$ cat config.mk
export PLATFORM = ihp-sg13g2
export DESIGN_NAME = gc_nbit_updown_init_val
export DESIGN_NICKNAME = d
export VERILOG_FILES = /design/src/rtl/gc_pkg.sv /design/src/rtl/gc_gray2bin.sv /design/src/rtl/gc_nbit_updown_init_val.sv
export SDC_FILE = /design/constraint.sdc
export NUM_CORES = 1
export LEC_CHECK = 0
export BUFFER_PORTS_ARGS = -buffer_cell sg13g2_buf_2
export CAP_MARGIN = 40
export CORE_AREA = 25 25 88 91
export DETAILED_ROUTE_END_ITERATION = 10
export DIE_AREA = 0 0 113 116
export GPL_TIMING_DRIVEN = 0
export RECOVER_POWER = 25
export SYNTH_ARGS = -nofsm -noshare
export SYNTH_HDL_FRONTEND = slang
export SYNTH_SLANG_ARGS = --single-unit
$ cat constraint.sdc
create_clock -name clk -period 2.96 [get_ports clk]
set_input_delay 0.592 -clock clk [delete_from_list [all_inputs] [get_ports clk]]
set_output_delay 0.592 -clock clk [all_outputs]
set_load 0.01 [all_outputs]
$ cat src/rtl/gc_pkg.sv
// Shared helpers for the N-bit Gray-code counter family: width bound,
// Gray<->binary conversion functions, the up-terminal Gray constant helper
// and the per-edge operation encoding.
package gc_pkg;

  // Widest counter supported by the helpers below.
  localparam int GC_MAX_LENGTH = 16;

  // All helpers work on a full-width word.
  // A narrower value is zero-extended before use.
  typedef logic [GC_MAX_LENGTH-1:0] gc_word_t;

  // Operation selected on a clock edge, in priority order.
  typedef enum logic [1:0] {
    GC_OP_HOLD = 2'd0,
    GC_OP_STEP = 2'd1,
    GC_OP_INIT = 2'd2,
    GC_OP_SRST = 2'd3
  } gc_op_e;

  // Binary to Gray.
  // Zero-extension keeps the result valid for any width up to the maximum.
  function automatic gc_word_t bin2gray(input gc_word_t x);
    return x ^ (x >> 1);
  endfunction

  // Gray to binary.
  // This is a prefix XOR taken from the MSB down. Leading zeros from
  // zero-extension do not change the result.
  function automatic gc_word_t gray2bin(input gc_word_t g);
    gc_word_t b;
    b = '0;
    b[GC_MAX_LENGTH-1] = g[GC_MAX_LENGTH-1];
    for (int i = GC_MAX_LENGTH - 2; i >= 0; i--) begin
      b[i] = b[i+1] ^ g[i];
    end
    return b;
  endfunction

  // Gray value of the all-ones binary count for a given width.
  // Only the MSB is set.
  function automatic gc_word_t gc_up_term_gray(input int width);
    gc_word_t t;
    t = '0;
    t[width-1] = 1'b1;
    return t;
  endfunction

endpackage

$ cat src/rtl/gc_gray2bin.sv
// Combinational LENGTH-bit Gray-to-binary converter.
// Binary bit i is the XOR of all Gray bits at or above position i.
module gc_gray2bin #(
  parameter int LENGTH = 4
) (
  input  logic [LENGTH-1:0] gray,
  output logic [LENGTH-1:0] bin
);

  // Each binary bit is the XOR-reduction of the Gray word shifted down to it.
  always_comb begin
    bin = '0;
    for (int i = 0; i < LENGTH; i++) begin
      bin[i] = ^(gray >> i);
    end
  end

endmodule

$ cat src/rtl/gc_nbit_updown_init_val.sv
// N-bit up/down Gray-code counter with synchronous clear-to-value,
// init-load, terminal-count, wrap pulse and cycle-active flag.
// Optional build macro: GC_NBIT_SATURATE_EN. When it is defined, steps
// saturate at the ends of the range instead of wrapping, and out_wrap
// never asserts.
// Legal LENGTH range is 2..16.
module gc_nbit_updown_init_val
  import gc_pkg::*;
#(
  parameter int LENGTH = 4
) (
  input  logic              clk,
  input  logic              in_ctr_Arst_n,
  input  logic              in_ctr_Srst,
  input  logic              in_ctr_en,
  input  logic              in_ctr_init,
  input  logic              in_ctr_dir,
  input  logic [LENGTH-1:0] in_val_Srst,
  input  logic [LENGTH-1:0] in_val_init,
  output logic [LENGTH-1:0] out_GC,
  output logic              out_tc,
  output logic              out_wrap,
  output logic              out_cycle
);

  localparam logic [LENGTH-1:0] BIN_ZERO     = {LENGTH{1'b0}};
  localparam logic [LENGTH-1:0] BIN_MAX      = {LENGTH{1'b1}};
  localparam logic [LENGTH-1:0] BIN_ONE      = {{(LENGTH-1){1'b0}}, 1'b1};
  localparam gc_word_t          UP_TERM_GRAY = gc_up_term_gray(LENGTH);

  logic [LENGTH-1:0] bin_r;
  logic [LENGTH-1:0] bin_next_s;
  logic [LENGTH-1:0] srst_bin_s;
  logic [LENGTH-1:0] init_bin_s;
  logic              wrap_next_s;
  logic              cycle_next_s;
  logic              tc_next_s;
  gc_op_e            op_s;
  gc_word_t          bin_ext_s;
  gc_word_t          gray_ext_s;

  gc_gray2bin #(.LENGTH(LENGTH)) u_srst_g2b (
    .gray (in_val_Srst),
    .bin  (srst_bin_s)
  );

  gc_gray2bin #(.LENGTH(LENGTH)) u_init_g2b (
    .gray (in_val_init),
    .bin  (init_bin_s)
  );

  // Select this edge's operation: clear beats init, init beats step.
  always_comb begin
    op_s = GC_OP_HOLD;
    if (in_ctr_Srst) begin
      op_s = GC_OP_SRST;
    end else if (in_ctr_init) begin
      op_s = GC_OP_INIT;
    end else if (in_ctr_en) begin
      op_s = GC_OP_STEP;
    end else begin
      op_s = GC_OP_HOLD;
    end
  end

  // Next binary count, wrap pulse and cycle flag for the selected operation.
  always_comb begin
    bin_next_s   = bin_r;
    wrap_next_s  = 1'b0;
    cycle_next_s = out_cycle;
    case (op_s)
      GC_OP_SRST: begin
        bin_next_s   = srst_bin_s;
        cycle_next_s = 1'b0;
      end
      GC_OP_INIT: begin
        bin_next_s   = init_bin_s;
        cycle_next_s = 1'b1;
      end
      GC_OP_STEP: begin
        if (in_ctr_dir) begin
          if (bin_r == BIN_MAX) begin
`ifdef GC_NBIT_SATURATE_EN
            bin_next_s  = bin_r;
`else
            bin_next_s  = BIN_ZERO;
            wrap_next_s = 1'b1;
`endif
          end else begin
            bin_next_s = bin_r + BIN_ONE;
          end
        end else begin
          if (bin_r == BIN_ZERO) begin
`ifdef GC_NBIT_SATURATE_EN
            bin_next_s  = bin_r;
`else
            bin_next_s  = BIN_MAX;
            wrap_next_s = 1'b1;
`endif
          end else begin
            bin_next_s = bin_r - BIN_ONE;
          end
        end
        // The cycle ends only when a step actually moves the count onto
        // zero. A saturated hold at zero does not end it.
        if ((bin_next_s == BIN_ZERO) && (bin_r != BIN_ZERO)) begin
          cycle_next_s = 1'b0;
        end else begin
          cycle_next_s = out_cycle;
        end
      end
      GC_OP_HOLD: begin
        bin_next_s = bin_r;
      end
      default: begin
        bin_next_s = bin_r;
      end
    endcase
  end

  // Gray image of the next count.
  // The terminal flag is computed from that count and the live direction.
  always_comb begin
    bin_ext_s                = '0;
    bin_ext_s[LENGTH-1:0]    = bin_next_s;
    gray_ext_s               = bin2gray(bin_ext_s);
    if (in_ctr_dir) begin
      tc_next_s = (gray_ext_s == UP_TERM_GRAY);
    end else begin
      tc_next_s = (bin_next_s == BIN_ZERO);
    end
  end

  // State and output registers.
  // out_GC is loaded directly from the next-count Gray image, so only one
  // bit of it changes on each step.
  always_ff @(posedge clk or negedge in_ctr_Arst_n) begin
    if (!in_ctr_Arst_n) begin
      bin_r     <= BIN_ZERO;
      out_GC    <= BIN_ZERO;
      out_tc    <= 1'b0;
      out_wrap  <= 1'b0;
      out_cycle <= 1'b0;
    end else begin
      bin_r     <= bin_next_s;
      out_GC    <= gray_ext_s[LENGTH-1:0];
      out_tc    <= tc_next_s;
      out_wrap  <= wrap_next_s;
      out_cycle <= cycle_next_s;
    end
  end

endmodule

# After elaboration in Yosys (flattened, before gate mapping)

Cells that the tools add are included.

Output and inout bits: 7
Flip-flop bits (word level): 11
Word-level logic and storage cells: 45
Input bits: 14

Bitwise gates (word level): 1
Eq/ne operators: 6
Reduce and logical (&&, ||, !) cells: 16
$add $sub $neg: 2
Mux-type cells: 15

Operators with widths:

| operator            | number |
|---|---|
| $reduce_xor 4->1    | 8 |
| $mux 4              | 4 |
| $pmux 4 s4          | 1 |
| $logic_not 4->1     | 3 |
| $eq 4x4->1 const B  | 2 |
| $mux 1              | 7 |
| $add 4x1->4 const B | 1 |
| $eq 2x2->1 const B  | 2 |
| $mux 2              | 2 |
| $reduce_bool 4->1   | 1 |
| $sub 4x1->4 const B | 1 |
| $xor 4x3->4         | 1 |
| $pmux 1 s3          | 1 |
| $reduce_bool 3->1   | 1 |
| $eq 2x1->1 const B  | 1 |
| $logic_not 2->1     | 1 |
| $ne 2x2->1 const B  | 1 |
| $reduce_and 2->1    | 1 |
| $logic_and 1x1->1   | 1 |

# Logic depth before layout (Yosys ltp)

Gate-level depths: netlist of run 1.

Word-level depth: 9
Depth in mapped cells: 6
Gate-level depth less buffers: 6

# Modules after synthesis

A second synthesis of run 1 with hierarchy kept.

Cells, all modules: 71
Area total of the unflattened synthesis: 1157.5 µm²

Modules (own cells, without submodules):

| module                  | instances | cells each | area an instance (µm²) | sequential area each (µm²) |
|---|---|---|---|---|
| gc_nbit_updown_init_val | 1         | 61         | 1026.8                 | 489.9 |
| gc_gray2bin             | 2         | 5          | 65.3                   | 0.0 |

# Worst setup path before layout of run 1

OpenSTA, ideal clock, no wires.

Kind: in2reg
From: input port in_ctr_dir
To: register out_tc
Buffers on the path: 0
Arrival time: 1.410 ns
Setup slack: 1.431 ns
Data required time: 2.841 ns
Setup time: 0.119 ns
Stages: 6
Cell sequence: nor4_2 > a21oi_1 > xnor2_1 > a221oi_1 > and4_1 > mux2_1

Cells in the longest elaborated chain, start to end: 6
Elaborated cells on any way between the ends: 7
Those cells by class: 1 x eq/ne; 4 x mux; 1 x bitwise; 1 x reduce/logical

Ends and longest elaborated chain:

| element              | RTL line                       | RTL |
|---|---|---|
| from (decl)          | gc_nbit_updown_init_val.sv:17  | `input logic in_ctr_dir,` |
| $mux 4               | gc_nbit_updown_init_val.sv:81  | `if (in_ctr_dir) begin` |
| $mux 4               | gc_nbit_updown_init_val.sv:71  | `case (op_s)` |
| $pmux 4 s4           | gc_nbit_updown_init_val.sv:71  |  |
| $xor 4x3->4          | gc_pkg.sv:24                   | `return x ^ (x >> 1);` |
| $eq 4x4->1           | gc_nbit_updown_init_val.sv:128 | `tc_next_s = (gray_ext_s == UP_TERM_GRAY);` |
| $mux 1 (*)           | gc_nbit_updown_init_val.sv:127 | `if (in_ctr_dir) begin` |
| named net tc_next_s  | gc_nbit_updown_init_val.sv:37  | `logic tc_next_s;` |
| to (signal assigned) | gc_nbit_updown_init_val.sv:147 | `out_tc <= tc_next_s;` |
| to (decl)            | gc_nbit_updown_init_val.sv:21  | `output logic out_tc,` |

Mark *: on every way through the listed nets, which the timed path passes. The rest lies on a longest branch. The select of a mux whose other input is x is not followed.
A chain may end at the register's enable or synchronous reset.

# Worst setup path in the final report of run 1

Same ends and word-level chain as after synthesis.

==> metrics.cfg, run 1 <==
[status]
status=finished, final reports clean

[placement]
gp_congestion=0.487
io_buffer_count=19
placed_cell_area_um2=1290
place_ws_ns=1.17
dp_hpwl_mm=1.80

[sta]
drv_fanout=0
rsz0062_at_grt=false
setup_viol=0
fin_crit_ns=1.63
report.final.slew_viol_count=0
tns_ns=0
fmax_ghz=0.614
worst_slack_ns=1.33
hold_viol=0
fin_worst_skew_ns=0.00110
fin_crit_sh=0.550
worstMarginPinSlew_ns=0.306
max_slew_margin=0.878
whs_ns=0.314

[critical_path]
path_max_fanout=7
critical_path.startpoint_type=input port
crit_required_ns=3.00
r2r_start=bin_r[0]
r2r_slack_ns=1.59
crit_start=in_ctr_dir
endpoint_kind=register
timing_worst_setup_path_type=input port to register
arrival_ns=1.67

[layout]
nNetsFinal=108
drive_above_1_share=0.250
design_area_um2=1320
finish.utilization=0.329
area_growth_pct=19.2
n_fill_cell=285
n_antenna_cell=0

[clock_tree]
numCtsBuffers=3
cts_tree=done
hold_buffers=0
post_cts.repair.setup_buffers=0
clock-sinks=10
root_buffer=buf_2
h-tree-depth=1
cts_buffer_depth=2
worstSkewPairLatency_ns=0.16
cts_resized=0
clkSlewWorstSetupHoldPaths_ns=0.06

[route]
route.detailed.wl_per_inst_um=23.3
wl_mm=2.15
vias_per_cell=5.40
first_pass_iters=4
ant_nets=0
drc=0
vias=497
drtIter0Drc=54

[die]
die_w_um=113
core_area_um2=4010
tap_cells=0
start_util=0.276
io_pins=21
fp-row-count=17
fp.dieArea_um2=13100
die_h_um=116

[worst_hold_path]
min_path_type=register to register
min_from=out_cycle

[yosys]
synth_area_um2=1110
ys_ff_latch=10
synth_fp_nets=82
yosysWarnings=1
ys_types=20
postSynthAreaPerCell_um2=16.3
ys_seq_area_frac=0.443
netlist_instances=68

[global_routing]
grt_max_degree=9
antenna_found_initial=0
grt_pass1_wl_mm=3.51
grt_pass1_vias=526
grt-ovfl-total=0
grt_usage=0.0246

[job]
drv_cap=0

[pwr]
p_leak_nw=170
max-vdd-ir-drop_v=0.00185
cellPowerDensity_nw_per_um2=264

-- sequential cells by signal, indices dropped and copies added, names as in the netlist --
name       cells
bin_r          4
out_GC         3
out_wrap       1
out_tc         1
out_cycle      1
-- layout by cell type, fill, tap and decap left out, drive strengths merged --
| master | instances |
|---|---|
| nor4 | 2 |
| o21ai | 4 |
| mux2 | 2 |
| and4 | 1 |
| nand3 | 2 |
| buf | 26 |
| and2 | 3 |
| xor2 | 6 |
| a21oi | 7 |
| nand2 | 3 |
| nor3 | 3 |
| dfrbpq | 10 |
| a22oi | 2 |
| nor2 | 3 |
| xnor2 | 8 |
| a221oi | 2 |
| inv | 7 |
| nand2b | 1 |
-- power breakdown --
part / total, mW / switching (mW) / internal (mW)
logic: 0.0786 / 0.0393 / 0.0393
registers: 0.222 / 0.0111 / 0.211
clock network: 0.0472 / 0.0269 / 0.0202
total: 0.348 / 0.0772 / 0.271
-- logic make-up after synthesis --
logic type	count (synthesis)	share of synthesized area
DFF	10	0.443
AOI/OAI and AO/OA	15	0.136
xor gates and xnor gates	14	0.184
and+or+nand+nor	18	0.156
muxes	2	0.0328
buffers and inverters	9	0.0492
-- critical path, cell delays in order --
cell	delay [ns]
buf_2	0.09
and2_1	0.14
a21oi_1	0.09
xnor2_1	0.13
a221oi_1	0.30
and4_1	0.23
mux2_1	0.10
-- final cells by class --
type                       count  area [um^2]  share of cell area
multi-input combinational     49          562               0.426
clock buffer                   3         27.2              0.0206
inverter                       7         38.1              0.0289
sequential                    10          490               0.371
timing repair buffer          21          185               0.140
buffer                         2         16.3              0.0124
-- metal layers --
metal / vias up / track usage / wire length [um]
Metal1: 290 / - / -
Metal5: - / 0 / 0
Metal4: 0 / 0 / 0
Metal2: 207 / 0.0700 / 1390
Metal3: 0 / 0.0322 / 757
-- synthesized netlist by cell type --
cell type / count / area share
a21oi_1: 7 / 0.057
a221oi_1: 2 / 0.026
a22oi_1: 2 / 0.020
and2_1: 3 / 0.025
and4_1: 1 / 0.013
buf_1: 1 / 0.0066
buf_2: 1 / 0.0082
dfrbpq_1: 10 / 0.44
inv_1: 7 / 0.034
mux2_1: 2 / 0.033
nand2_1: 3 / 0.020
nand2b_1: 1 / 0.0082
nand3_1: 2 / 0.016
nor2_1: 3 / 0.020
nor3_1: 3 / 0.025
nor4_1: 1 / 0.0098
nor4_2: 1 / 0.020
o21ai_1: 4 / 0.033
xnor2_1: 8 / 0.10
xor2_1: 6 / 0.079
-- final timing paths --
check / end / cells after the start
setup / recovery: out_tc / 7
hold / removal: out_cycle / 2
setup reg to reg: out_tc / 6
hold reg to reg: out_cycle / 2
max in group asynchronous: bin_r[1] / 2
min in group asynchronous: out_wrap / 1
-- per-stage QoR --
step,total power [mW],std cells
floorplan,0.272,68
global placement,0.303,87
detailed placement,0.305,89
CTS,0.351,92
global route,0.366,92
finish,0.348,92
(Power assumes the default switching activity.)
==> run 2: changes to the inputs <==
--- a/config.mk
+++ b/config.mk
@@ -5,6 +5,7 @@
 export SDC_FILE = /design/constraint.sdc
 export NUM_CORES = 1
 export LEC_CHECK = 0
+export ABC_AREA = 1
 export BUFFER_PORTS_ARGS = -buffer_cell sg13g2_buf_2
 export CAP_MARGIN = 40
 export CORE_AREA = 25 25 88 91
==> constraint.sdc (replaced) <==
create_clock -name clk -period 1.6 [get_ports clk]
set_input_delay 0.32 -clock clk [delete_from_list [all_inputs] [get_ports clk]]
set_output_delay 0.32 -clock clk [all_outputs]
set_load 0.01 [all_outputs]
==> run 2 against run 1 <==
Net effect:
- clock skew hardly changed
- worst hold slack got worse by 0.021 ns
- combinational power grew 82%
- count of clock-buffer cells in the layout unchanged
- design area rose by 9.8%
- first-iteration DRC count up 1.9%
- area after synthesis grew 11%
- register-to-register slack lost 1.1 ns
- die area unchanged
- sequential share of layout area down 3.3 points
- via count up 24%
- critical path type unchanged
- core utilization up 3.2 points
==> metrics.cfg, run 2 <==
[yosys]
synth_top_cell_area_share=0.397
ys_seq_area_frac=0.397
yosysWarnings=1
synthMostInstantiatedCell=nand2_1
ys_ff_latch=10
synth_top_area_cell=dfrbpq_1
synthTopCellsByArea=dfrbpq_1 40%, nand2_1 12%, nand3_1 7.4%
netlist_instances=96
ys_types=19
synth_common_cells=21 x nand2_1, 13 x inv_1, 11 x nor2_1
synth_fp_nets=110
synth_ff_type=dfrbpq_1
synth_area_um2=1230
postSynthAreaPerCell_um2=12.9

[sta]
fin_crit_sh=0.693
fin_worst_skew_ns=0.000919
setup_viol=0
drv_fanout=0
rsz0062_at_grt=false
worstMarginPinSlew_ns=0.226
max_slew_margin=0.910
fmax_ghz=0.901
fin_crit_ns=1.11
whs_ns=0.293
report.final.slew_viol_count=0
tns_ns=0
hold_viol=0

[route]
vias=616
ant_nets=0
drc=0
route.detailed.wl_per_inst_um=19.3
wl_mm=2.31
first_pass_iters=4
drtIter0Drc=55
vias_per_cell=5.13

[critical_path]
crit_start=in_ctr_Srst
critical_path.startpoint_type=input port
r2r_start=bin_r[0]
r2r_slack_ns=0.51
path_max_fanout=5
endpoint_kind=register
timing_worst_setup_path_type=input port to register
crit_required_ns=1.64
arrival_ns=1.15

[global_routing]
antenna_found_initial=0
grt_max_degree=9
grt_usage=0.0265
grt_pass1_wl_mm=3.90
grt-ovfl-total=0
grt_pass1_vias=661

[clock_tree]
clock-sinks=10
worstSkewPairLatency_ns=0.15
cts_tree=done
hold_buffers=0
root_buffer=buf_2
cts_buffer_depth=2
cts_resized=0
post_cts.repair.setup_buffers=0
clkSlewWorstSetupHoldPaths_ns=0.05
h-tree-depth=1
numCtsBuffers=3

[pwr]
combPwrFrac=0.231
clockPowerShare=0.135
p_leak_nw=164
p_int_uw=486
max-vdd-ir-drop_v=0.00509
seq_power_share=0.634
switching_share=0.219
cellPowerDensity_nw_per_um2=429
p_switching_uw=136
power_uw=622

[worst_hold_path]
min_from=out_cycle
min_path_type=register to register

[layout]
layout_commonest_cell=buf_2
largest_register_ffs=4
n_antenna_cell=0
nNetsFinal=136
regMostFlops=bin_r
design_area_um2=1450
final_cell_mix=22 x buf_2, 21 x nand2_1, 13 x inv_1, 11 x nor2_1
drive_above_1_share=0.283
n_fill_cell=277
area_growth_pct=17.4
finish.utilization=0.361
largest_registers=bin_r x4, out_GC x3

[die]
die_h_um=116
tap_cells=0
start_util=0.308
core_area_um2=4010
io_pins=21
fp-row-count=17
fp.dieArea_um2=13100
die_w_um=113

[placement]
gp_congestion=0.478
dp_hpwl_mm=2.04
placed_cell_area_um2=1420
io_buffer_count=20

[status]
status=finished, final reports clean

[job]
drv_cap=0

## run 2: cell types whose count changed after synthesis, sizes merged, moves of 3 or more
cell,delta
xnor2,-5
xor2,-3
nand2,+22
nor2,+10
nand3,+8
a21oi,-5
inv,+8
nor2b,+3
## run 2: through the flow
stage | setup WS (ns) | std cells
global placement | 0.348 | 116
CTS | 0.488 | 120
detailed placement | 0.327 | 117
finish | 0.491 | 120
global route | 0.369 | 120
floorplan | 0.530 | 96
## run 2: kinds of logic after synthesis
group / Yosys count / share of synthesized area
and+or+nand+nor: 59 / 0.407
buffers and inverters: 16 / 0.0750
DFF: 10 / 0.397
xor gates and xnor gates: 6 / 0.0706
AOI/OAI and AO/OA: 5 / 0.0500
## run 2: layer usage
| metal | up-vias | global-route usage | wire length, um |
|---|---|---|---|
| Metal5 | - | 0 | 0 |
| Metal3 | 10 | 0.0339 | 807 |
| Metal4 | 0 | 0 | 24 |
| Metal2 | 253 | 0.0763 | 1480 |
| Metal1 | 353 | - | - |
## run 2: final timing paths
kind | to | cells past startpoint
hold / removal | out_cycle | 2
hold reg to reg | out_cycle | 2
max in group asynchronous | out_GC[0] | 2
min in group asynchronous | out_wrap | 1
setup reg to reg | out_tc | 10
setup / recovery | out_tc | 10
## run 2: final cells by class
class                           count  area (um^2)  share of cell area
Buffer                              1         7.26             0.00501
Multi-Input combinational cell     70          651               0.450
Sequential cell                    10          490               0.338
Timing Repair Buffer               21          187               0.129
Clock buffer                        3         27.2              0.0188
Inverter                           15         85.3              0.0589
## run 2: power by group through the flow
stage               registers [mW]  clock network [mW]  logic [mW]
CTS                          0.394              0.0874       0.147
floorplan                    0.404                   0      0.0857
global route                 0.396              0.0968       0.164
global placement             0.399                   0       0.143
detailed placement           0.399                   0       0.147
finish                       0.394              0.0841       0.143
## run 2: critical path: stages
cell,delay [ns]
buf_2,0.08
nor3_2,0.19
inv_2,0.07
o21ai_1,0.12
o21ai_1,0.08
nand2_2,0.06
nor2b_1,0.05
nor2b_1,0.08
nand2_1,0.06
nand2_1,0.04
